This run uses the ASAP7 PDK with modified .lib files. The gates' delay, capacitance and power values were changed, so the results differ from those of the original ASAP7. The other PDK files (.lef, .gds, wire RC) are unchanged.

<file path="src/rtl/i2c_target_pkg.sv">
// Shared types and constants for the I2C register target.
package led_driver_pkg;

    localparam int unsigned ADDR_BITS = 4;
    localparam int unsigned DATA_BITS = 8;
    localparam logic [ADDR_BITS-1:0] REG_LAST = 4'hC;

    typedef enum logic [3:0] {
        IDLE,
        DEVADDR,
        DEVACK,
        CTRL,
        CTRLACK,
        WDATA,
        WACK,
        RDATA,
        RACK
    } state_t;

    // Auto-increment wraps at the last implemented register.
    function automatic logic [ADDR_BITS-1:0] ptr_next(input logic [ADDR_BITS-1:0] p,
                                                      input logic ai);
        if (!ai) return p;
        if (p == REG_LAST) return '0;
        return p + 1'b1;
    endfunction

endpackage

</file>
<file path="src/rtl/i2c_target_if.sv">
// Register-file bus driven by the I2C target (master side) and served by the register file.
interface i2c_target_if;
    import led_driver_pkg::*;

    logic [ADDR_BITS-1:0] bus_addr;
    logic [DATA_BITS-1:0] bus_wdata;
    logic [DATA_BITS-1:0] bus_rdata;
    logic                 bus_w_en;
    logic                 bus_r_en;

    modport master (output bus_addr, bus_wdata, bus_w_en, bus_r_en, input bus_rdata);
    modport slave  (input bus_addr, bus_wdata, bus_w_en, bus_r_en, output bus_rdata);

endinterface

</file>
<file path="src/rtl/i2c_line_cond.sv">
// SCL/SDA synchronizers, optional glitch filter (I2C_GLITCH_FILTER_EN) and
// SCL edge / START / STOP detection.
module i2c_line_cond (
    input  logic clk,
    input  logic rst_n,
    input  logic scl_in,
    input  logic sda_in,
    output logic sda,
    output logic scl_rise,
    output logic scl_fall,
    output logic start,
    output logic stop
);

    logic [1:0] scl_sync;
    logic [1:0] sda_sync;
    logic       scl;
    logic       scl_d;
    logic       sda_d;

    always_ff @(posedge clk or negedge rst_n) begin
        if (!rst_n) begin
            scl_sync <= '1;
            sda_sync <= '1;
        end else begin
            scl_sync <= {scl_sync[0], scl_in};
            sda_sync <= {sda_sync[0], sda_in};
        end
    end

`ifdef I2C_GLITCH_FILTER_EN
    logic [1:0] scl_hist;
    logic [1:0] sda_hist;

    // A level is accepted only once three consecutive samples agree.
    always_ff @(posedge clk or negedge rst_n) begin
        if (!rst_n) begin
            scl_hist <= '1;
            sda_hist <= '1;
            scl      <= 1'b1;
            sda      <= 1'b1;
        end else begin
            scl_hist <= {scl_hist[0], scl_sync[1]};
            sda_hist <= {sda_hist[0], sda_sync[1]};
            if (scl_hist == {2{scl_sync[1]}}) scl <= scl_sync[1];
            if (sda_hist == {2{sda_sync[1]}}) sda <= sda_sync[1];
        end
    end
`else
    assign scl = scl_sync[1];
    assign sda = sda_sync[1];
`endif

    always_ff @(posedge clk or negedge rst_n) begin
        if (!rst_n) begin
            scl_d <= 1'b1;
            sda_d <= 1'b1;
        end else begin
            scl_d <= scl;
            sda_d <= sda;
        end
    end

    assign scl_rise = scl & ~scl_d;
    assign scl_fall = ~scl & scl_d;
    assign start    = scl & scl_d & sda_d & ~sda;
    assign stop     = scl & scl_d & ~sda_d & sda;

endmodule

</file>
<file path="src/rtl/i2c_target.sv">
// I2C target bridging to a register bus: [addr][ctrl: AI|ptr][data...] writes, pointer reads.
// Optional input glitch filter via I2C_GLITCH_FILTER_EN (see i2c_line_cond).
module i2c_target
    import led_driver_pkg::*;
#(
    parameter logic [6:0] DEV_ADDR = 7'h62
) (
    input  logic         clk,
    input  logic         rst_n,
    input  logic         scl_in,
    input  logic         sda_in,
    output logic         sda_oe,
    i2c_target_if.master bus
);

    logic sda, scl_rise, scl_fall, start, stop;

    i2c_line_cond u_line_cond (
        .clk      (clk),
        .rst_n    (rst_n),
        .scl_in   (scl_in),
        .sda_in   (sda_in),
        .sda      (sda),
        .scl_rise (scl_rise),
        .scl_fall (scl_fall),
        .start    (start),
        .stop     (stop)
    );

    state_t               state;
    logic [2:0]           bitcnt;
    logic [DATA_BITS-1:0] shreg;
    logic [ADDR_BITS-1:0] ptr;
    logic                 ai;
    logic                 rw;
    logic [ADDR_BITS-1:0] addr_q;
    logic [DATA_BITS-1:0] wdata_q;
    logic                 w_en_q;
    logic                 r_en_q;
    logic [DATA_BITS-1:0] rx_byte;
    logic                 last_bit;

    assign rx_byte  = {shreg[DATA_BITS-2:0], sda};
    assign last_bit = (bitcnt == 3'd7);

    // ACK states assert SDA on the fall after the 8th bit and leave on the next rise;
    // the following state's first fall then releases or replaces the drive.
    always_ff @(posedge clk or negedge rst_n) begin
        if (!rst_n) begin
            state   <= IDLE;
            bitcnt  <= '0;
            shreg   <= '0;
            ptr     <= '0;
            ai      <= 1'b0;
            rw      <= 1'b0;
            addr_q  <= '0;
            wdata_q <= '0;
            w_en_q  <= 1'b0;
            r_en_q  <= 1'b0;
            sda_oe  <= 1'b0;
        end else begin
            w_en_q <= 1'b0;
            r_en_q <= 1'b0;
            if (r_en_q) shreg <= bus.bus_rdata;
            if (start) begin
                state  <= DEVADDR;
                bitcnt <= '0;
                sda_oe <= 1'b0;
            end else if (stop) begin
                state  <= IDLE;
                sda_oe <= 1'b0;
            end else begin
                case (state)
                    DEVADDR: if (scl_rise) begin
                        shreg  <= rx_byte;
                        bitcnt <= bitcnt + 3'd1;
                        if (last_bit) begin
                            rw    <= sda;
                            state <= (shreg[6:0] == DEV_ADDR) ? DEVACK : IDLE;
                        end
                    end
                    DEVACK: begin
                        if (scl_fall) sda_oe <= 1'b1;
                        if (scl_rise) begin
                            bitcnt <= '0;
                            if (rw) begin
                                state  <= RDATA;
                                r_en_q <= 1'b1;
                                addr_q <= ptr;
                            end else begin
                                state <= CTRL;
                            end
                        end
                    end
                    CTRL: begin
                        if (scl_fall) sda_oe <= 1'b0;
                        if (scl_rise) begin
                            shreg  <= rx_byte;
                            bitcnt <= bitcnt + 3'd1;
                            if (last_bit) begin
                                if (rx_byte[ADDR_BITS-1:0] > REG_LAST) begin
                                    state <= IDLE;
                                end else begin
                                    ai    <= rx_byte[7];
                                    ptr   <= rx_byte[ADDR_BITS-1:0];
                                    state <= CTRLACK;
                                end
                            end
                        end
                    end
                    CTRLACK, WACK: begin
                        if (scl_fall) sda_oe <= 1'b1;
                        if (scl_rise) begin
                            bitcnt <= '0;
                            state  <= WDATA;
                        end
                    end
                    WDATA: begin
                        if (scl_fall) sda_oe <= 1'b0;
                        if (scl_rise) begin
                            shreg  <= rx_byte;
                            bitcnt <= bitcnt + 3'd1;
                            if (last_bit) begin
                                w_en_q  <= 1'b1;
                                addr_q  <= ptr;
                                wdata_q <= rx_byte;
                                ptr     <= ptr_next(ptr, ai);
                                state   <= WACK;
                            end
                        end
                    end
                    RDATA: begin
                        if (scl_fall) begin
                            sda_oe <= ~shreg[DATA_BITS-1];
                            shreg  <= {shreg[DATA_BITS-2:0], 1'b0};
                        end
                        if (scl_rise) begin
                            bitcnt <= bitcnt + 3'd1;
                            if (last_bit) state <= RACK;
                        end
                    end
                    RACK: begin
                        if (scl_fall) sda_oe <= 1'b0;
                        if (scl_rise) begin
                            if (!sda) begin
                                ptr    <= ptr_next(ptr, ai);
                                addr_q <= ptr_next(ptr, ai);
                                r_en_q <= 1'b1;
                                bitcnt <= '0;
                                state  <= RDATA;
                            end else begin
                                state <= IDLE;
                            end
                        end
                    end
                    default: ;
                endcase
            end
        end
    end

    assign bus.bus_addr  = addr_q;
    assign bus.bus_wdata = wdata_q;
    assign bus.bus_w_en  = w_en_q;
    assign bus.bus_r_en  = r_en_q;

endmodule

</file>
<file path="src/flat_wrapper.sv">
// flat-port wrapper written by rule: the top's interface ports become plain ports
module i2c_target_flat import led_driver_pkg::*;
#(
    parameter logic [6:0] DEV_ADDR = 7'h62
)
  (clk, rst_n, scl_in, sda_in, sda_oe, bus_bus_addr, bus_bus_wdata, bus_bus_w_en, bus_bus_r_en, bus_bus_rdata);
  i2c_target_if bus_i ();
  input  logic clk;
  input  logic rst_n;
  input  logic scl_in;
  input  logic sda_in;
  output logic sda_oe;
  output wire logic [$bits(bus_i.bus_addr)-1:0] bus_bus_addr;
  output wire logic [$bits(bus_i.bus_wdata)-1:0] bus_bus_wdata;
  output wire logic [$bits(bus_i.bus_w_en)-1:0] bus_bus_w_en;
  output wire logic [$bits(bus_i.bus_r_en)-1:0] bus_bus_r_en;
  input wire logic [$bits(bus_i.bus_rdata)-1:0] bus_bus_rdata;
  assign bus_bus_addr = bus_i.bus_addr;
  assign bus_bus_wdata = bus_i.bus_wdata;
  assign bus_bus_w_en = bus_i.bus_w_en;
  assign bus_bus_r_en = bus_i.bus_r_en;
  assign bus_i.bus_rdata = bus_bus_rdata;
  i2c_target #(.DEV_ADDR(DEV_ADDR)) u_core (.clk(clk), .rst_n(rst_n), .scl_in(scl_in), .sda_in(sda_in), .sda_oe(sda_oe), .bus(bus_i));
endmodule
</file>
<file path="config.mk">
export PLATFORM = asap7
export DESIGN_NAME = i2c_target_flat
export DESIGN_NICKNAME = d
export VERILOG_FILES = /design/src/rtl/i2c_target_pkg.sv /design/src/rtl/i2c_target_if.sv /design/src/rtl/i2c_line_cond.sv /design/src/rtl/i2c_target.sv /design/src/flat_wrapper.sv
export SDC_FILE = /design/constraint.sdc
export NUM_CORES = 1
export LEC_CHECK = 0
export BUFFER_PORTS_ARGS = -buffer_cell BUFx2_ASAP7_75t_R
export CAP_MARGIN = 20
export CORE_MARGIN = 1
export CORE_UTILIZATION = 31
export CORNER = TC
export DETAILED_ROUTE_END_ITERATION = 16
export HOLD_SLACK_MARGIN = 10.0
export SYNTH_ARGS = -nofsm -noshare
export SYNTH_HDL_FRONTEND = slang
export SYNTH_SLANG_ARGS = --single-unit
export TC_NLDM_LIB_FILES = /design/modified/asap7sc7p5t_AO_RVT_TT_nldm_211120.lib /design/modified/asap7sc7p5t_INVBUF_RVT_TT_nldm_220122.lib /design/modified/asap7sc7p5t_OA_RVT_TT_nldm_211120.lib /design/modified/asap7sc7p5t_SIMPLE_RVT_TT_nldm_211120.lib /design/modified/asap7sc7p5t_SEQ_RVT_TT_nldm_220123.lib
</file>
<file path="constraint.sdc">
# times in ps, capacitances in fF
create_clock -name clk -period 425 [get_ports clk]
set_input_delay 85 -clock clk [delete_from_list [all_inputs] [get_ports clk]]
set_output_delay 85 -clock clk [all_outputs]
set_load 2 [all_outputs]
</file>
<file path="asap7_excerpts/config.mk">
# Excerpt of asap7/config.mk
# The design's config.mk overrides what is set with ?=.
export DONT_USE_CELLS          = *x1p*_ASAP7* *xp*_ASAP7*
export DONT_USE_CELLS          += SDF* ICG*
export PLACE_DENSITY ?= 0.60
export MIN_ROUTING_LAYER       ?= M2
export MIN_CLK_ROUTING_LAYER   ?= M4
export MAX_ROUTING_LAYER       ?= M7
</file>
<file path="asap7_excerpts/tech.lef">
# Excerpt of asap7/lef/asap7_tech_1x_201209.lef
LAYER M2
  TYPE ROUTING ;
  DIRECTION HORIZONTAL ;
  WIDTH 0.018 ;
  PITCH 0.045 0.036 ;
END M2
LAYER M3
  TYPE ROUTING ;
  DIRECTION VERTICAL ;
  PITCH 0.036 ;
  WIDTH 0.018 ;
END M3
LAYER M4
  TYPE ROUTING ;
  DIRECTION HORIZONTAL ;
  PITCH 0.048 ;
  WIDTH 0.024 ;
END M4
LAYER M5
  TYPE ROUTING ;
  DIRECTION VERTICAL ;
  PITCH 0.048 ;
  WIDTH 0.024 ;
END M5
LAYER M6
  TYPE ROUTING ;
  DIRECTION HORIZONTAL ;
  PITCH 0.064 ;
  WIDTH 0.032 ;
END M6
LAYER M7
  TYPE ROUTING ;
  DIRECTION VERTICAL ;
  PITCH 0.064 ;
  WIDTH 0.032 ;
  TYPE ROUTING ;
  DIRECTION VERTICAL ;
END M7
# Excerpt of asap7/lef/asap7sc7p5t_28_R_1x_220121a.lef
SITE asap7sc7p5t
  CLASS CORE ;
  SIZE 0.054 BY 0.270 ;
END asap7sc7p5t
</file>
<file path="asap7_excerpts/setRC.tcl">
# Excerpt of asap7/setRC.tcl
# Resistance in kohm and capacitance in fF, per um of wire. Final timing uses extracted values instead.
set_layer_rc -layer M2 -resistance 4.62311E-02 -capacitance 1.84542E-01
set_layer_rc -layer M3 -resistance 3.63251E-02 -capacitance 1.53955E-01
set_layer_rc -layer M4 -resistance 2.03083E-02 -capacitance 1.89434E-01
set_layer_rc -layer M5 -resistance 1.93005E-02 -capacitance 1.71593E-01
set_layer_rc -layer M6 -resistance 1.18619E-02 -capacitance 1.76146E-01
set_layer_rc -layer M7 -resistance 1.25311E-02 -capacitance 1.47030E-01
set_wire_rc -signal -resistance 3.23151E-02 -capacitance 1.73323E-01
set_wire_rc -clock -resistance 5.13971E-02 -capacitance 1.44549E-01
</file>
<file path="asap7_excerpts/modified/cells.lib">
/* modified .lib (not the original values) */
/* An excerpt, not the whole library; the values are the modified ones that the flow read. Cells:
   for some kinds of gate, the type with the most total area after synthesis of run 1. Some cells of
   the worst setup path after synthesis of run 1 are included. Some of that path's arcs have their
   delay table, with only the index points near the path's slews and loads. Of an arc's conditions,
   only those that set its delay on the path are kept. Further tables are examples, with their first
   few index points only. All files have the units and conditions of the first. Other cells,
   attributes and tables are omitted. */
/* /design/modified/asap7sc7p5t_AO_RVT_TT_nldm_211120.lib (modified) */
library (asap7sc7p5t_AO_RVT_TT_nldm_211120) {
  delay_model : table_lookup;
  capacitive_load_unit (1,ff);
  leakage_power_unit : "1pW";
  time_unit : "1ps";
  voltage_unit : "1V";
  input_threshold_pct_fall : 50;
  input_threshold_pct_rise : 50;
  nom_voltage : 0.7;
  output_threshold_pct_fall : 50;
  output_threshold_pct_rise : 50;
  slew_lower_threshold_pct_fall : 10;
  slew_lower_threshold_pct_rise : 10;
  slew_upper_threshold_pct_fall : 90;
  slew_upper_threshold_pct_rise : 90;
  lu_table_template (delay_template_7x7_x1) {
    variable_1 : input_net_transition;
    variable_2 : total_output_net_capacitance;
  }
  power_lut_template (power_template_7x7_x1) {
    variable_1 : input_transition_time;
    variable_2 : total_output_net_capacitance;
  }
  cell (AO21x1_ASAP7_75t_R) {
    area : 0.08748;
    leakage_power () {
      value : 218.399;
    }
    pin (Y) {
      direction : output;
      function : "(A1 * A2) + (B)";
      internal_power () {
        related_pin : "B";
        when : "(!A1 * !A2)";
        rise_power (power_template_7x7_x1) {
          index_1 ("5, 10, 20");
          index_2 ("0.72, 1.44, 2.88");
          values ( \
            "0.0788362, 0.0819983, 0.0845871", \
            "0.0755914, 0.0785749, 0.0812588", \
            "0.0724121, 0.0749266, 0.0783136" \
          );
        }
      }
    }
    pin (A1) {
      direction : input;
      capacitance : 0.611627;
    }
    pin (A2) {
      direction : input;
      capacitance : 0.627022;
    }
    pin (B) {
      direction : input;
      capacitance : 0.627811;
    }
  }
  cell (AOI211x1_ASAP7_75t_R) {
    area : 0.17496;
    pin (Y) {
      direction : output;
      function : "(!A1 * !B * !C) + (!A2 * !B * !C)";
      timing () {
        related_pin : "A1";
        timing_sense : negative_unate;
        timing_type : combinational;
        cell_fall (delay_template_7x7_x1) {
          index_1 ("20, 40");
          index_2 ("5.76, 11.52, 23.04");
          values ( \
            "45.6485, 77.3818, 140.79", \
            "50.3637, 82.1398, 145.645" \
          );
        }
      }
    }
    pin (A1) {
      direction : input;
      capacitance : 0.903487;
    }
    pin (A2) {
      direction : input;
      capacitance : 0.995564;
    }
    pin (B) {
      direction : input;
      capacitance : 0.968739;
    }
    pin (C) {
      direction : input;
      capacitance : 1.06061;
    }
  }
}
/* /design/modified/asap7sc7p5t_INVBUF_RVT_TT_nldm_220122.lib (modified) */
library (asap7sc7p5t_INVBUF_RVT_TT_nldm_211120) {
  lu_table_template (delay_template_7x7_x1) {
    variable_1 : input_net_transition;
    variable_2 : total_output_net_capacitance;
  }
  cell (BUFx2_ASAP7_75t_R) {
    area : 0.0729;
    leakage_power () {
      value : 197.818;
    }
    pin (Y) {
      direction : output;
      function : "A";
      timing () {
        related_pin : "A";
        timing_sense : positive_unate;
        timing_type : combinational;
        cell_rise (delay_template_7x7_x1) {
          index_1 ("5, 10, 20");
          index_2 ("1.44, 2.88");
          values ( \
            "18.853, 22.5442", \
            "20.832, 24.4456", \
            "24.4285, 28.0665" \
          );
        }
      }
    }
    pin (A) {
      direction : input;
      capacitance : 0.630449;
    }
  }
  cell (INVx1_ASAP7_75t_R) {
    area : 0.04374;
    leakage_power () {
      value : 72.1339;
    }
    pin (Y) {
      direction : output;
      function : "!A";
      timing () {
        related_pin : "A";
        timing_sense : negative_unate;
        timing_type : combinational;
        cell_rise (delay_template_7x7_x1) {
          index_1 ("20, 40, 80, 160");
          index_2 ("1.44, 2.88, 5.76, 11.52");
          values ( \
            "19.0857, 26.4558, 40.5719, 68.8023", \
            "25.8732, 35.2951, 49.9524, 78.1412", \
            "35.1541, 48.4259, 67.8995, 97.4415", \
            "47.8809, 66.3263, 93.4635, 132.625" \
          );
        }
      }
    }
    pin (A) {
      direction : input;
      capacitance : 0.52074;
    }
  }
}
/* /design/modified/asap7sc7p5t_OA_RVT_TT_nldm_211120.lib (modified) */
library (asap7sc7p5t_OA_RVT_TT_nldm_211120) {
  lu_table_template (delay_template_7x7_x1) {
    variable_1 : input_net_transition;
    variable_2 : total_output_net_capacitance;
  }
  power_lut_template (power_template_7x7_x1) {
    variable_1 : input_transition_time;
    variable_2 : total_output_net_capacitance;
  }
  cell (OA21x2_ASAP7_75t_R) {
    area : 0.10206;
    leakage_power () {
      value : 293.406;
    }
    pin (Y) {
      direction : output;
      function : "(A1 * B) + (A2 * B)";
      internal_power () {
        related_pin : "B";
        when : "(!A1 * A2)";
        rise_power (power_template_7x7_x1) {
          index_1 ("5, 10, 20");
          index_2 ("1.44, 2.88, 5.76");
          values ( \
            "0.169916, 0.178127, 0.186458", \
            "0.166293, 0.174257, 0.182801", \
            "0.1622, 0.165886, 0.175166" \
          );
        }
      }
    }
    pin (A1) {
      direction : input;
      capacitance : 0.726636;
    }
    pin (A2) {
      direction : input;
      capacitance : 0.766207;
    }
    pin (B) {
      direction : input;
      capacitance : 0.750177;
    }
  }
  cell (OAI21x1_ASAP7_75t_R) {
    area : 0.11664;
    pin (Y) {
      direction : output;
      function : "(!A1 * !A2) + (!B)";
      timing () {
        related_pin : "B";
        timing_sense : negative_unate;
        timing_type : combinational;
        when : "(!A1 * A2)";
        cell_rise (delay_template_7x7_x1) {
          index_1 ("20, 40, 80");
          index_2 ("0.72, 1.44");
          values ( \
            "11.7707, 14.3635", \
            "15.6578, 19.3517", \
            "20.9431, 26.0775" \
          );
        }
      }
    }
    pin (A1) {
      direction : input;
      capacitance : 1.45724;
    }
    pin (A2) {
      direction : input;
      capacitance : 1.24777;
    }
    pin (B) {
      direction : input;
      capacitance : 1.6384;
    }
  }
}
/* /design/modified/asap7sc7p5t_SIMPLE_RVT_TT_nldm_211120.lib (modified) */
library (asap7sc7p5t_SIMPLE_RVT_TT_nldm_211120) {
  lu_table_template (delay_template_7x7_x1) {
    variable_1 : input_net_transition;
    variable_2 : total_output_net_capacitance;
  }
  cell (AND2x2_ASAP7_75t_R) {
    area : 0.08748;
    leakage_power () {
      value : 275.606;
    }
    pin (Y) {
      direction : output;
      function : "(A * B)";
    }
    pin (A) {
      direction : input;
      capacitance : 0.512326;
    }
    pin (B) {
      direction : input;
      capacitance : 0.557901;
    }
  }
  cell (AND3x2_ASAP7_75t_R) {
    area : 0.10206;
    pin (Y) {
      direction : output;
      function : "(A * B * C)";
      timing () {
        related_pin : "A";
        timing_sense : positive_unate;
        timing_type : combinational;
        cell_rise (delay_template_7x7_x1) {
          index_1 ("20, 40, 80, 160");
          index_2 ("1.44, 2.88");
          values ( \
            "51.5777, 58.566", \
            "61.0334, 68.0339", \
            "75.0126, 82.2223", \
            "94.5584, 102.083" \
          );
        }
      }
    }
    pin (A) {
      direction : input;
      capacitance : 0.625885;
    }
    pin (B) {
      direction : input;
      capacitance : 0.583853;
    }
    pin (C) {
      direction : input;
      capacitance : 0.619161;
    }
  }
  cell (NAND2x1_ASAP7_75t_R) {
    area : 0.08748;
    leakage_power () {
      value : 114.957;
    }
    pin (Y) {
      direction : output;
      function : "(!A) + (!B)";
      timing () {
        related_pin : "A";
        timing_sense : negative_unate;
        timing_type : combinational;
        cell_rise (delay_template_7x7_x1) {
          index_1 ("5, 10");
          index_2 ("0.72, 1.44, 2.88");
          values ( \
            "11.6224, 14.9423, 21.4175", \
            "13.5436, 16.9725, 23.4261" \
          );
        }
      }
    }
    pin (A) {
      direction : input;
      capacitance : 1.11891;
    }
    pin (B) {
      direction : input;
      capacitance : 1.11907;
    }
  }
  cell (NOR2x1_ASAP7_75t_R) {
    area : 0.08748;
    leakage_power () {
      value : 73.0359;
    }
    pin (Y) {
      direction : output;
      function : "(!A * !B)";
      timing () {
        related_pin : "A";
        timing_sense : negative_unate;
        timing_type : combinational;
        cell_rise (delay_template_7x7_x1) {
          index_1 ("5, 10, 20");
          index_2 ("0.72, 1.44, 2.88");
          values ( \
            "11.965, 15.582, 22.7076", \
            "13.9035, 17.549, 24.7116", \
            "16.9811, 21.0377, 28.2387" \
          );
        }
      }
    }
    pin (A) {
      direction : input;
      capacitance : 1.07146;
    }
    pin (B) {
      direction : input;
      capacitance : 1.08838;
    }
  }
  cell (OR3x1_ASAP7_75t_R) {
    area : 0.08748;
    leakage_power () {
      value : 94.835;
    }
    pin (Y) {
      direction : output;
      function : "(A) + (B) + (C)";
    }
    pin (A) {
      direction : input;
      capacitance : 0.514613;
    }
    pin (B) {
      direction : input;
      capacitance : 0.481164;
    }
    pin (C) {
      direction : input;
      capacitance : 0.481413;
    }
  }
  cell (OR5x1_ASAP7_75t_R) {
    area : 0.11664;
    pin (Y) {
      direction : output;
      function : "(A) + (B) + (C) + (D) + (E)";
      timing () {
        related_pin : "C";
        timing_sense : positive_unate;
        timing_type : combinational;
        cell_fall (delay_template_7x7_x1) {
          index_1 ("40, 80, 160");
          index_2 ("0.72, 1.44, 2.88, 5.76");
          values ( \
            "68.5307, 74.7794, 84.7189, 100.974", \
            "77.2695, 83.7117, 93.9514, 110.38", \
            "90.2353, 96.9631, 107.482, 124.408" \
          );
        }
      }
    }
    pin (A) {
      direction : input;
      capacitance : 0.449495;
    }
    pin (B) {
      direction : input;
      capacitance : 0.40861;
    }
    pin (C) {
      direction : input;
      capacitance : 0.407165;
    }
    pin (D) {
      direction : input;
      capacitance : 0.407713;
    }
    pin (E) {
      direction : input;
      capacitance : 0.440171;
    }
  }
  cell (TIEHIx1_ASAP7_75t_R) {
    area : 0.04374;
    leakage_power () {
      value : 0.780381;
    }
    pin (H) {
      direction : output;
      function : "1";
    }
  }
  cell (XOR2x2_ASAP7_75t_R) {
    area : 0.16038;
    leakage_power () {
      value : 279.975;
    }
    pin (Y) {
      direction : output;
      function : "(A * !B) + (!A * B)";
      timing () {
        related_pin : "A";
        timing_sense : positive_unate;
        timing_type : combinational;
        when : "!B";
        cell_rise (delay_template_7x7_x1) {
          index_1 ("5, 10, 20");
          index_2 ("1.44, 2.88");
          values ( \
            "21.5015, 25.1481", \
            "22.6275, 26.2716", \
            "24.7153, 28.3424" \
          );
        }
      }
    }
    pin (A) {
      direction : input;
      capacitance : 0.893212;
    }
    pin (B) {
      direction : input;
      capacitance : 0.94287;
    }
  }
}
/* /design/modified/asap7sc7p5t_SEQ_RVT_TT_nldm_220123.lib (modified) */
library (asap7sc7p5t_SEQ_RVT_TT_nldm_220123) {
  lu_table_template (delay_template_7x7) {
    variable_1 : input_net_transition;
    variable_2 : total_output_net_capacitance;
  }
  power_lut_template (passive_power_template_7x1) {
    variable_1 : input_transition_time;
  }
  cell (DFFASRHQNx1_ASAP7_75t_R) {
    area : 0.37908;
    leakage_power () {
      value : 392.435;
    }
    pin (QN) {
      direction : output;
      function : "IQN";
      timing () {
        related_pin : "CLK";
        timing_sense : non_unate;
        timing_type : rising_edge;
        cell_fall (delay_template_7x7) {
          index_1 ("5, 10");
          index_2 ("1.44, 2.88, 5.76");
          values ( \
            "57.5517, 66.5439, 79.8388", \
            "59.2593, 68.2559, 81.5508" \
          );
        }
      }
    }
    pin (CLK) {
      direction : input;
      capacitance : 0.495302;
      internal_power () {
        when : "(!D * !RESETN * !SETN * !QN)";
        rise_power (passive_power_template_7x1) {
          index_1 ("5, 10, 20");
          values ( \
            "0.272354, 0.26939, 0.264413" \
          );
        }
      }
    }
    pin (D) {
      direction : input;
      capacitance : 0.600997;
    }
    pin (RESETN) {
      direction : input;
      capacitance : 0.791575;
    }
    pin (SETN) {
      direction : input;
      capacitance : 1.15501;
    }
    ff (IQN,IQNN) {
      clear : "!SETN";
      clocked_on : "CLK";
      next_state : "!D";
      preset : "!RESETN";
    }
  }
}
</file>
The following results are with the modified .lib, not the original.
* Use of the excerpt's cells after synthesis of run 1 *
instances and area
  cell type                      number  area (µm²)
  DFFASRHQNx1                    42      15.921
  AO21x1                         28      2.449
  OA21x2                         24      2.449
  AND2x2                         19      1.662
  OR3x1                          18      1.575
  INVx1                          34      1.487
  NAND2x1                        17      1.487
  NOR2x1                         15      1.312
  BUFx2                          9       0.656
  OAI21x1                        4       0.467
  AOI211x1                       2       0.350
  OR5x1                          3       0.350
  XOR2x2                         2       0.321
  AND3x2                         1       0.102
  TIEHIx1                        1       0.044
  types not in the excerpt (25)  72      8.806
  total                          291     39.439

* Worst setup path after synthesis of run 1, arc by arc *
Ideal clock, no wire load.

launch
  path kind = register to register
  clock arrival at the launching flip-flop = 0.0 ps

arcs
  cell type    timing arc  edges         input slew (ps)  fanout  load (fF)  arc delay (ps)  arrival at the output (ps)
  DFFASRHQNx1  CLK to QN   rise to fall  0.0              8       4.99       74.6            74.6
  INVx1        A to Y      fall to rise  51.0             6       3.26       41.0            115.6
  AND3x2       A to Y      rise to rise  49.8             3       2.20       68.2            183.7
  AOI211x1     A1 to Y     rise to fall  31.0             5       6.24       50.9            234.6
  OR5x1        C to Y      fall to fall  86.2             1       1.64       86.2            320.8
  OAI21x1      B to Y      fall to rise  33.1             1       0.60       13.8            334.5

at the end point
  arrival time = 334.5 ps
  data required time = 397.9 ps
  setup slack = 63.4 ps

The following results are with the modified .lib, not the original.
==> tab_implementation.tex, run 1 <==
\begin{tabular}{lr}
\hline
Metric & Value \\
\hline
\multicolumn{2}{l}{\textbf{Detailed routing}} \\
Remaining DRCs & 0 \\
Total length of routed M3 wires & 397 µm \\
Post-Route WL & 796 µm \\
Number of nets with antenna violations after routing & 0 \\
Drt first-iter violations & 88 \\
M4 routed WL & 57 µm \\
Wl on M2 & 314 µm \\
Count of TritonRoute iterations in the first routing pass & 4 \\
Via count & 2958 \\
Wire per inst & 1.777 µm \\
Number of vias per cell after detailed routing & 6.603 \\
\multicolumn{2}{l}{\textbf{GRT}} \\
Number of global-route vias before repair & 2719 \\
Pin count of the biggest net entering global routing & 43 \\
All-layer global routing usage & 5.520\% \\
Gr ovfl total & 0 \\
Global-route wire length before repair & 1294 µm \\
\multicolumn{2}{l}{\textbf{CTS}} \\
Insertion delay of the later-clocked pin in the worst-skew pair & 67 ps \\
CTS max path bufs & 2 \\
Clock tree root buffer cell & BUFx4\_ASAP7\_75t\_R \\
TritonCTS clock tree & done \\
TritonCTS Sinks & 42 \\
Number of buffers created by CTS & 5 \\
Number of levels in the clock H-tree & 2 \\
Clock slew seen by the registers of the worst setup and hold paths & 33 ps \\
Post\_cts resized & 0 \\
Number of buffers inserted by post-CTS setup repair & 0 \\
Number of buffers inserted for hold repair after clock tree synthesis & 0 \\
\multicolumn{2}{l}{\textbf{Hold path}} \\
End of the worst hold path & u\_core.u\_line\_cond.sda\_sync[0]\$\_DFF\_PN1\_ \\
HP Class & input port to flip-flop \\
Worst Hold Path Cells & 1 \\
Worst Hold Launch & sda\_in \\
\multicolumn{2}{l}{\textbf{Synthesis}} \\
Synthesized instance count & 291 \\
Area leader, netlist & DFFASRHQNx1\_ASAP7\_75t\_R \\
Proportion of netlist area held by the largest area contributor & 40.37\% \\
Main area contributors after synthesis & DFFASRHQNx1\_ASAP7\_75t\_R, AO21x1\_ASAP7\_75t\_R, OA21x2\_ASAP7\_75t\_R, AND2x2\_ASAP7\_75t\_R, OR3x1\_ASAP7\_75t\_R \\
Sequential-to-total area share from yosys stat & 40.37\% \\
Flip-flop and latch count after synthesis & 42 \\
Post-synthesis cell type count & 40 \\
Cell area after synthesis & 39.44 µm² \\
Mean cell area of the mapped netlist & 0.1355 µm² \\
Warnings, synthesis & 1 \\
\multicolumn{2}{l}{\textbf{Flow run}} \\
Maxcap violations & 0 \\
\multicolumn{2}{l}{\textbf{Layout}} \\
Net count reported at finish & 377 \\
Synth-to-Final Area Change & 17.97\% \\
Commonest non-fill, non-tap cells in the layout & DFFASRHQNx1\_ASAP7\_75t\_R, TIEHIx1\_ASAP7\_75t\_R, INVx1\_ASAP7\_75t\_R \\
Fill count & 640 \\
Layout cell share with drive strength beyond 1 & 31.42\% \\
Antenna Diode Count & 0 \\
\multicolumn{2}{l}{\textbf{Placed design}} \\
RePlAce Congestion & 0.5383 \\
HPWL reported at the end of detailed placement & 610.3 µm \\
Port bufs & 26 \\
\multicolumn{2}{l}{\textbf{Setup path}} \\
Data arrival time at the worst-slack endpoint & 432 ps \\
Reg-to-reg setup timing slack & 41 ps \\
Critical path required time & 472 ps \\
Startpoint Class & flip-flop \\
Worst-path cell chain & INVx1 -> AND2x2 -> AO32x1 -> OR5x1 -> OAI21x1 \\
Worst Setup Path Type & flip-flop to flip-flop \\
Standard cell with the maximum stage delay on the critical path & DFFASRHQNx1\_ASAP7\_75t\_R \\
Logic depth of the worst setup path including buffers & 5 \\
Category of cells accounting for the largest share of critical-path delay & simple AND/OR/NAND/NOR gates \\
Reg2Reg Capture Point & u\_core.bus.bus\_addr[0]\$\_DFFE\_PN0P\_ \\
Largest fanout of any net on the critical path & 10 \\
CP max stage delay & 88 ps \\
Worst path buffer plus inverter count & 1 \\
Reg-to-reg startpoint & u\_core.state[0]\$\_DFFE\_PN0P\_ \\
Number of cells traversed by the worst register-to-register path & 5 \\
Type of element capturing the critical path & flip-flop \\
\multicolumn{2}{l}{\textbf{Floorplan}} \\
Initial standard-cell utilization of the core & 31.72\% \\
Row count & 41 \\
Core outline area & 124.3 µm² \\
Die Wd & 13.28 µm \\
Number of placed I/O pins & 27 \\
Overall die height & 13.28 µm \\
Area enclosed by the die boundary & 176.3 µm² \\
\multicolumn{2}{l}{\textbf{Power and ir drop}} \\
Power density of the placed cells & 14320 nW/µm² \\
Final Power & 0.6664 mW \\
Worst VDD drop & 5140 µV \\
Static leakage power & 46.88 nW \\
\multicolumn{2}{l}{\textbf{Timing}} \\
Clock Skew & 4.682 ps \\
Final period utilization & 90.45\% \\
Setup Viol. Count Final & 0 \\
Post-Route Setup TNS & 0 ps \\
Fin. max-slew vios & 0 \\
Remaining max-slew budget at the tightest pin & 30.41\% \\
Unrepaired setup endpoints after global routing & false \\
Slew at the pin closest to its max-slew limit & 222.7 ps \\
Final critical path time including I/O delays and setup & 384.4 ps \\
Max frequency & 2.601 GHz \\
Final Hold Violating Endpoints & 0 \\
\multicolumn{2}{l}{\textbf{Outcome}} \\
Result of the run & finished clean \\
\hline
\end{tabular}
[cells in the mapped netlist, drive strengths merged]
cell type	number
NAND2	17
AO22	3
XOR2	2
AND3	9
OA31	2
OA33	1
DFFASRHQN	42
INV	38
NOR3	1
AOI211	2
AOI22	2
AND4	7
AO21	28
AND2	20
BUF	13
TIEHI	1
OR5	3
OA211	5
NOR2	16
OA221	1
AO32	5
OR4	8
OAI21	4
OA22	1
AO221	2
AO31	1
OR2	3
XNOR2	1
AOI221	1
AOI21	9
NAND3	1
OR3	18
OA21	24
[power breakdown]
part	leakage, nW	total [mW]	switching (mW)	internal [mW]
Sequential	9.44	0.221	0.0517	0.169
Combinational	35.9	0.372	0.210	0.162
Clock	1.51	0.0736	0.0476	0.0260
[cell families after synthesis]
kind of cell,count (synthesis),synth area share (%)
simple gates,103,24.66
other cells,1,0.1109
xor+xnor,3,1.220
compound gates,91,26.14
buf+inv,51,7.505
flops,42,40.37
[metrics by stage]
step	util, %	setup slack [ps]	std cells	hold WS [ps]	area, µm²
floorplan	-	63.39	332	48.00	41.23
global placement	36.55	49.21	440	48.66	45.45
detailed placement	36.55	47.07	440	50.38	45.45
CTS	37.42	43.37	448	15.46	46.52
global route	37.42	26.11	448	12.68	46.52
finish	37.42	40.58	448	16.04	46.52
[worst reg2reg max path, delay by kind of cell (launching register included)]
family	cells	stage delay, ps
and+or+nand+nor	2	155
AOI/OAI and AO/OA	2	86
buffers and inverters	1	35
DFF	1	88
[layout make-up]
cell class	instances	area, µm²	area share [%]
multi-input cells	197	20.51	44.09
inverters	38	1.750	3.761
well taps	82	2.391	5.139
repair buffers	39	3.033	6.518
clock inverters	3	0.5686	1.222
flip-flops and latches	42	15.92	34.22
tie cells	42	1.837	3.949
clock buffers	5	0.5103	1.097
[routing by layer]
metal / share of wire (%) / up-vias / global-route usage (%)
M7: 0 / - / 0
M6: 0 / 0 / 0
M5: 3.4 / 0 / 1.507
M4: 7.2 / 38 / 1.387
M3: 50 / 145 / 10.96
M2: 39 / 1654 / 13.13
M1: - / 1121 / -
[how the worst max path moves through the flow]
stage	endpoint	startpoint	slack [ps]
floorplan	u_core.bus.bus_addr[0]$_DFFE_PN0P_	u_core.state[1]$_DFFE_PN0P_	63
global placement	u_core.bus.bus_addr[0]$_DFFE_PN0P_	u_core.state[0]$_DFFE_PN0P_	49
detailed placement	u_core.bus.bus_addr[0]$_DFFE_PN0P_	u_core.state[0]$_DFFE_PN0P_	47
CTS	u_core.bus.bus_addr[0]$_DFFE_PN0P_	u_core.state[0]$_DFFE_PN0P_	43
global route	u_core.bus.bus_addr[0]$_DFFE_PN0P_	u_core.state[0]$_DFFE_PN0P_	26
finish	u_core.bus.bus_addr[0]$_DFFE_PN0P_	u_core.state[0]$_DFFE_PN0P_	41
[sequential cells by signal, indices dropped and copies added (netlist names)]
signal and flops:
u_core.bus.bus_r_en 1, u_core.shreg 8, u_core.sda_oe 1, u_core.bitcnt 3
u_core.u_line_cond.sda_d 1, u_core.u_line_cond.scl_d 1, u_core.bus.bus_addr 4, u_core.u_line_cond.scl_sync 2
u_core.bus.bus_wdata 8, u_core.state 4, u_core.ptr 4, u_core.ai 1
u_core.u_line_cond.sda_sync 2, u_core.rw 1, u_core.bus.bus_w_en 1
(Power assumes the default switching activity.)
==> run 2: changes to the inputs <==
--- a/config.mk
+++ b/config.mk
@@ -7,6 +7,7 @@
 export LEC_CHECK = 0
 export BUFFER_PORTS_ARGS = -buffer_cell BUFx2_ASAP7_75t_R
 export CAP_MARGIN = 20
+export CORE_ASPECT_RATIO = 1.75
 export CORE_MARGIN = 1
 export CORE_UTILIZATION = 31
 export CORNER = TC
==> constraint.sdc (replaced) <==
# times in ps, capacitances in fF
create_clock -name clk -period 310 [get_ports clk]
set_input_delay 62 -clock clk [delete_from_list [all_inputs] [get_ports clk]]
set_output_delay 62 -clock clk [all_outputs]
set_load 2 [all_outputs]
The following results are with the modified .lib, not the original.
==> run 2 against run 1 <==
Against the previous run:
- the flow now finishes with violations (negative setup slack)
- die area grew 1.0%
- sequential cell count did not move
- first-iteration DRC count decreased by 39%
- via count up 7.4%
- critical path depth rose by 1
- clock skew grew 0.19 ps
- wire length rose by 17%
- power up 67%
- cell count is 22% higher
- setup slack lost 53 ps
- design area increased by 17%
- largest power group unchanged
- highest routed layer unchanged
==> tab_implementation.tex, run 2 (synthesis gave the netlist of run 1 again) <==
\begin{tabular}{lr}
\hline
Metric & Value \\
\hline
\multicolumn{2}{l}{\textbf{CTS}} \\
CTS max path bufs & 2 \\
Number of buffers created by CTS & 5 \\
Number of levels in the clock H-tree & 2 \\
TritonCTS clock tree & done \\
Clock slew seen by the registers of the worst setup and hold paths & 31 ps \\
Clock tree root buffer cell & BUFx4\_ASAP7\_75t\_R \\
TritonCTS Sinks & 42 \\
Insertion delay of the later-clocked pin in the worst-skew pair & 67 ps \\
\multicolumn{2}{l}{\textbf{Timing}} \\
Final Hold Violating Endpoints & 0 \\
Setup Viol. Count Final & 13 \\
Clock Skew & 4.871 ps \\
Final period utilization & 103.9\% \\
Slew at the pin closest to its max-slew limit & 81.74 ps \\
Fin. max-slew vios & 0 \\
Post-Route Setup TNS & -82.75 ps \\
Remaining max-slew budget at the tightest pin & 74.46\% \\
Final critical path time including I/O delays and setup & 322.2 ps \\
Unrepaired setup endpoints after global routing & true \\
Final setup slack of the worst path & -12.17 ps \\
Max frequency & 3.104 GHz \\
Worst hold slack & 17.43 ps \\
\multicolumn{2}{l}{\textbf{Power and ir drop}} \\
Total net switching power & 0.4826 mW \\
Power density of the placed cells & 20420 nW/µm² \\
Total internal power & 0.6310 mW \\
Part of the power in registers & 25.2\% \\
Switching Share & 43.34\% \\
Part of the total power dissipated in the clock network & 9.0\% \\
Relative contribution of combinational cells to total power & 65.8\% \\
Static leakage power & 63.88 nW \\
Final Power & 1.114 mW \\
Worst VDD drop & 4413 µV \\
\multicolumn{2}{l}{\textbf{Detailed routing}} \\
Number of vias per cell after detailed routing & 5.817 \\
Via count & 3176 \\
Remaining DRCs & 0 \\
Post-Route WL & 932 µm \\
Count of TritonRoute iterations in the first routing pass & 3 \\
Wire per inst & 1.707 µm \\
Drt first-iter violations & 54 \\
Number of nets with antenna violations after routing & 0 \\
\multicolumn{2}{l}{\textbf{Placed design}} \\
Placed instance area & 51.29 µm² \\
RePlAce Congestion & 0.5640 \\
Port bufs & 26 \\
HPWL reported at the end of detailed placement & 759.7 µm \\
Pre-CTS setup slack & -21.52 ps \\
\multicolumn{2}{l}{\textbf{Layout}} \\
Synth-to-Final Area Change & 38.30\% \\
Net count reported at finish & 449 \\
Antenna Diode Count & 0 \\
Leading cell type in the layout, fill and taps excluded & BUFx3\_ASAP7\_75t\_R \\
Post-route cell area & 54.54 µm² \\
Commonest non-fill, non-tap cells in the layout & BUFx3\_ASAP7\_75t\_R, DFFASRHQNx1\_ASAP7\_75t\_R, TIEHIx1\_ASAP7\_75t\_R \\
Layout cell share with drive strength beyond 1 & 45.43\% \\
\multicolumn{2}{l}{\textbf{Setup path}} \\
Most used cell along the critical path & BUFx3\_ASAP7\_75t\_R \\
Data arrival time at the worst-slack endpoint & 385 ps \\
Worst path buffer plus inverter count & 2 \\
Standard cell with the maximum stage delay on the critical path & DFFASRHQNx1\_ASAP7\_75t\_R \\
Critical path required time & 373 ps \\
CP max stage delay & 78 ps \\
Largest fanout of any net on the critical path & 4 \\
Worst-path cell chain & BUFx3 -> AND4x1 -> AOI211x1 -> BUFx3 -> OR4x1 -> OA21x2 \\
Type of element capturing the critical path & flip-flop \\
Startpoint Class & flip-flop \\
Category of cells accounting for the largest share of critical-path delay & simple AND/OR/NAND/NOR gates \\
Worst Setup Path Type & flip-flop to flip-flop \\
\multicolumn{2}{l}{\textbf{Floorplan}} \\
Core outline area & 123.6 µm² \\
Die Wd & 10.53 µm \\
Overall die height & 16.92 µm \\
Area enclosed by the die boundary & 178.1 µm² \\
Number of placed I/O pins & 27 \\
Initial standard-cell utilization of the core & 31.91\% \\
Row count & 54 \\
\multicolumn{2}{l}{\textbf{GRT}} \\
Number of global-route vias before repair & 3175 \\
Global-route wire length before repair & 1478 µm \\
Gr ovfl total & 0 \\
All-layer global routing usage & 6.636\% \\
Pin count of the biggest net entering global routing & 29 \\
\multicolumn{2}{l}{\textbf{Outcome}} \\
Result of the run & complete, but fails checks \\
Failing checks & negative setup slack \\
\multicolumn{2}{l}{\textbf{Hold path}} \\
HP Class & input port to async pin \\
\multicolumn{2}{l}{\textbf{Flow run}} \\
Maxcap violations & 0 \\
\hline
\end{tabular}
## run 2: cell types whose count changed in the layout (fill, tap and decap cells not counted), sizes merged
cell | previous run | this run
CKINVDC | 1 | 0
BUF | 44 | 116
INV | 40 | 41
## run 2: layout make-up
type	instances	area, µm²
clock inverters	3	0.3499
repair buffers	111	9.667
tie cells	42	1.837
flip-flops and latches	42	15.92
inverters	38	1.793
well taps	108	3.149
clock buffers	5	0.5103
multi-input cells	197	21.32
fillers	669	69.07
## run 2: timing repair
action | 4_1_cts | 5_1_grt
gates cloned | 0 | 0
gates resized for setup | 9 | 11
hold buffers | 3 | 2
endpoints found under the hold margin | 16 | 2
setup endpoints to repair | 27 | 29
setup buffers | 9 | 4
pin swaps | 13 | 15
## run 2: metrics by stage
step | utilization [%] | instances
2_1_floorplan | - | 332
3_3_place_gp | 41.50 | 520
3_5_place_dp | 41.50 | 520
4_1_cts | 43.34 | 540
5_1_grt | 44.13 | 546
6_report | 44.13 | 546
## run 2: path summary, 6_finish.rpt
kind,from,to,slack (ps),cells past startpoint
setup / recovery,u_core.state[2]$_DFFE_PN0P_,u_core.bus.bus_addr[1]$_DFFE_PN0P_,-12,6
min in group clk,bus_bus_rdata[3],u_core.shreg[3]$_DFF_PN0_,28,3
max in group asynchronous,rst_n,u_core.u_line_cond.sda_sync[1]$_DFF_PN1_,193,3
hold / removal,rst_n,u_core.shreg[7]$_DFF_PN0_,17,2
hold reg to reg,u_core.u_line_cond.scl_sync[0]$_DFF_PN1_,u_core.u_line_cond.scl_sync[1]$_DFF_PN1_,47,1
setup reg to reg,u_core.state[2]$_DFFE_PN0P_,u_core.bus.bus_addr[1]$_DFFE_PN0P_,-12,6
## run 2: worst register-to-register path, stage by stage, from the launching register on
cell,delay (ps)
DFFASRHQNx1_ASAP7_75t_R,78
BUFx3_ASAP7_75t_R,35
AND4x1_ASAP7_75t_R,60
AOI211x1_ASAP7_75t_R,30
BUFx3_ASAP7_75t_R,36
OR4x1_ASAP7_75t_R,56
OA21x2_ASAP7_75t_R,25
## run 2: per-layer routing
metal	GRT usage, %	routed length [µm]
M5	3.231	46
M3	16.48	564
M4	1.067	34
M7	0	0
M6	0	0
M2	10.92	286
## run 2: power groups by stage
stage	Sequential (mW)	Combinational, mW	Clock (mW)
after floorplan	0.291	0.447	0
after global placement	0.289	0.667	0
after detailed placement	0.289	0.672	0
after CTS	0.282	0.708	0.102
after global routing	0.285	0.764	0.106
final	0.281	0.733	0.100
==> run 3: changes to the inputs <==
--- a/config.mk
+++ b/config.mk
@@ -15,5 +15,7 @@
 export HOLD_SLACK_MARGIN = 10.0
 export SYNTH_ARGS = -nofsm -noshare
 export SYNTH_HDL_FRONTEND = slang
+export SYNTH_HIERARCHICAL = 1
+export SYNTH_MINIMUM_KEEP_SIZE = 0
 export SYNTH_SLANG_ARGS = --single-unit
 export TC_NLDM_LIB_FILES = /design/modified/asap7sc7p5t_AO_RVT_TT_nldm_211120.lib /design/modified/asap7sc7p5t_INVBUF_RVT_TT_nldm_220122.lib /design/modified/asap7sc7p5t_OA_RVT_TT_nldm_211120.lib /design/modified/asap7sc7p5t_SIMPLE_RVT_TT_nldm_211120.lib /design/modified/asap7sc7p5t_SEQ_RVT_TT_nldm_220123.lib
The following results are with the modified .lib, not the original.
==> run 3 against run 2 <==
Against the previous run:
- the run still ends with negative setup slack unresolved
- largest power group unchanged
- hold slack got worse by 4.0 ps
- sequential cell count did not move
- maximum frequency fell by 10%
- critical path depth rose by 2
- clock power fell by 11%
- largest cell class unchanged
- non-clock buffer count fell by 14
==> tab_implementation.tex, run 3 <==
\begin{tabular}{lr}
\hline
Metric & Value \\
\hline
\multicolumn{2}{l}{\textbf{Outcome}} \\
Result of the run & complete, but fails checks \\
Failing checks & negative setup slack \\
\multicolumn{2}{l}{\textbf{Layout}} \\
Net count reported at finish & 430 \\
Commonest non-fill, non-tap cells in the layout & BUFx3\_ASAP7\_75t\_R, DFFASRHQNx1\_ASAP7\_75t\_R, TIEHIx1\_ASAP7\_75t\_R \\
Leading cell type in the layout, fill and taps excluded & BUFx3\_ASAP7\_75t\_R \\
Post-route cell area & 51.53 µm² \\
Synth-to-Final Area Change & 36.61\% \\
Antenna Diode Count & 0 \\
Final cell utilization of the core & 43.58\% \\
Layout cell share with drive strength beyond 1 & 41.77\% \\
\multicolumn{2}{l}{\textbf{Power and ir drop}} \\
Static leakage power & 67.89 nW \\
Power density of the placed cells & 9120 nW/µm² \\
Worst VDD drop & 2625 µV \\
Total net switching power & 0.1860 mW \\
Final Power & 0.4699 mW \\
Part of the power in registers & 32.7\% \\
Switching Share & 39.58\% \\
Part of the total power dissipated in the clock network & 18.9\% \\
Total internal power & 0.2839 mW \\
Relative contribution of combinational cells to total power & 48.4\% \\
\multicolumn{2}{l}{\textbf{CTS}} \\
Insertion delay of the later-clocked pin in the worst-skew pair & 65 ps \\
Number of buffers created by CTS & 5 \\
Clock slew seen by the registers of the worst setup and hold paths & 29 ps \\
Number of levels in the clock H-tree & 2 \\
TritonCTS clock tree & done \\
CTS max path bufs & 2 \\
TritonCTS Sinks & 42 \\
Clock tree root buffer cell & BUFx4\_ASAP7\_75t\_R \\
\multicolumn{2}{l}{\textbf{Floorplan}} \\
Number of placed I/O pins & 27 \\
Initial standard-cell utilization of the core & 31.90\% \\
Core outline area & 118.2 µm² \\
Area enclosed by the die boundary & 171.5 µm² \\
Row count & 53 \\
Overall die height & 16.59 µm \\
Die Wd & 10.34 µm \\
\multicolumn{2}{l}{\textbf{Placed design}} \\
Placed instance area & 49.08 µm² \\
HPWL reported at the end of detailed placement & 675 µm \\
Port bufs & 26 \\
RePlAce Congestion & 0.5546 \\
\multicolumn{2}{l}{\textbf{Detailed routing}} \\
Count of TritonRoute iterations in the first routing pass & 3 \\
Post-Route WL & 837 µm \\
Via count & 3017 \\
Wl on M2 & 270 µm \\
Drt first-iter violations & 76 \\
Wire per inst & 1.594 µm \\
Remaining DRCs & 0 \\
Number of vias per cell after detailed routing & 5.747 \\
M4 routed WL & 40 µm \\
Total length of routed M3 wires & 495 µm \\
Number of nets with antenna violations after routing & 0 \\
\multicolumn{2}{l}{\textbf{Synthesis}} \\
Flip-flop and latch count after synthesis & 42 \\
Area leader, netlist & DFFASRHQNx1\_ASAP7\_75t\_R \\
Warnings, synthesis & 34 \\
Sequential-to-total area share from yosys stat & 42.21\% \\
Mean cell area of the mapped netlist & 0.1305 µm² \\
Proportion of netlist area held by the largest area contributor & 42.21\% \\
Post-synthesis cell type count & 37 \\
Most frequently used cell type in the post-synthesis netlist & DFFASRHQNx1\_ASAP7\_75t\_R \\
Most used standard cells in the synthesized netlist & DFFASRHQNx1\_ASAP7\_75t\_R, INVx1\_ASAP7\_75t\_R, AO21x1\_ASAP7\_75t\_R \\
Main area contributors after synthesis & DFFASRHQNx1\_ASAP7\_75t\_R, AO21x1\_ASAP7\_75t\_R, NAND2x1\_ASAP7\_75t\_R, NOR2x1\_ASAP7\_75t\_R, OA21x2\_ASAP7\_75t\_R \\
Share of synthesized flip-flops with an asynchronous set or reset & 100.0\% \\
Leading register cell type out of synthesis & DFFASRHQNx1\_ASAP7\_75t\_R \\
Cell area after synthesis & 37.72 µm² \\
Synthesized instance count & 289 \\
\multicolumn{2}{l}{\textbf{Timing}} \\
Max frequency & 2.790 GHz \\
Final setup slack of the worst path & -48.42 ps \\
Final critical path time including I/O delays and setup & 358.4 ps \\
Unrepaired setup endpoints after global routing & true \\
Remaining max-slew budget at the tightest pin & 59.64\% \\
Final Hold Violating Endpoints & 0 \\
Clock Skew & 4.662 ps \\
Setup Viol. Count Final & 35 \\
Fin. max-slew vios & 0 \\
Slew at the pin closest to its max-slew limit & 129.1 ps \\
Final period utilization & 115.6\% \\
\multicolumn{2}{l}{\textbf{Flow run}} \\
Maxcap violations & 0 \\
\multicolumn{2}{l}{\textbf{Setup path}} \\
Type of element capturing the critical path & flip-flop \\
Critical path required time & 362 ps \\
Worst Setup Path Type & flip-flop to flip-flop \\
Largest fanout of any net on the critical path & 4 \\
Startpoint Class & flip-flop \\
Data arrival time at the worst-slack endpoint & 410 ps \\
\multicolumn{2}{l}{\textbf{Hold path}} \\
HP Class & input port to async pin \\
\multicolumn{2}{l}{\textbf{GRT}} \\
Gr ovfl total & 0 \\
All-layer global routing usage & 6.127\% \\
Global-route wire length before repair & 1365 µm \\
Pin count of the biggest net entering global routing & 22 \\
Number of global-route vias before repair & 2901 \\
\hline
\end{tabular}
## run 3: final cells by class
cell class / instances / area, µm²
Tap cell: 106 / 3.091
Inverter: 43 / 1.983
Sequential cell: 42 / 15.92
Multi-Input combinational cell: 187 / 19.71
Tie cell: 42 / 1.837
Clock inverter: 3 / 0.2333
Timing Repair Buffer: 97 / 8.238
Fill cell: 635 / 66.70
Clock buffer: 5 / 0.5103
## run 3: worst paths after layout
check	slack, ps	endpoint	start	cells past startpoint
setup / recovery	-48	u_core/bitcnt[1]$_DFFE_PN0P_	u_core/u_line_cond/scl_d$_DFF_PN1_	8
hold / removal	13	u_core/bus.bus_r_en$_DFF_PN0_	rst_n	1
setup reg to reg	-48	u_core/bitcnt[1]$_DFFE_PN0P_	u_core/u_line_cond/scl_d$_DFF_PN1_	8
hold reg to reg	49	u_core/u_line_cond/scl_sync[1]$_DFF_PN1_	u_core/u_line_cond/scl_sync[0]$_DFF_PN1_	1
max in group asynchronous	212	u_core/bus.bus_addr[0]$_DFFE_PN0P_	rst_n	2
min in group clk	14	u_core/u_line_cond/sda_sync[0]$_DFF_PN1_	sda_in	2
## run 3: logic make-up after synthesis
group | after synthesis | synth area share, %
xor gates and xnor gates | 1 | 0.4252
other | 2 | 0.2319
AOI/OAI and AO/OA | 80 | 21.72
and+or+nand+nor | 106 | 26.90
DFF | 42 | 42.21
buffers and inverters | 58 | 8.504
## run 3: per-layer routing
layer	global-route usage (%)	share of wire, %	vias up
M1	-	-	1182
M2	10.62	32	1668
M3	15.12	59	133
M4	1.278	4.8	34
M5	2.202	3.6	0
M6	0	0	0
M7	0	0	-
## run 3: power groups by stage
stage               combinational [mW]  clock [mW]  sequential (mW)
floorplan                        0.144           0            0.159
global placement                 0.214           0            0.156
detailed placement               0.216           0            0.155
CTS                              0.225      0.0920            0.153
global route                     0.236      0.0964            0.155
finish                           0.227      0.0890            0.154
## run 3: timing repair
item                                   in CTS  in global routing
gates cloned                                1                  0
setup buffers                               4                  2
endpoints found under the hold margin       2                  0
setup endpoints to repair                  35                 35
pin swaps                                  14                  5
gates resized for setup                    12                  4
hold buffers                                2                  0
## run 3: per-stage QoR
stage                     instances  hold slack, ps  setup slack, ps  TNS [ps]
after floorplan                 329           35.60           -65.65     -1392
after global placement          508           49.42           -49.09     -1239
after detailed placement        508           50.13           -52.03     -1304
after CTS                       523           12.58           -46.05     -1129
after global routing            525           10.13           -60.82     -1546
final                           525           13.42           -48.42     -1184
## run 3: worst max-delay path, stage by stage (launching register included)
cell	delay [ps]
DFFASRHQNx1_ASAP7_75t_R	72
BUFx3_ASAP7_75t_R	29
AND2x4_ASAP7_75t_R	38
INVx4_ASAP7_75t_R	13
OR3x1_ASAP7_75t_R	48
AOI22x1_ASAP7_75t_R	27
AND2x2_ASAP7_75t_R	44
AND3x1_ASAP7_75t_R	45
OA21x2_ASAP7_75t_R	28
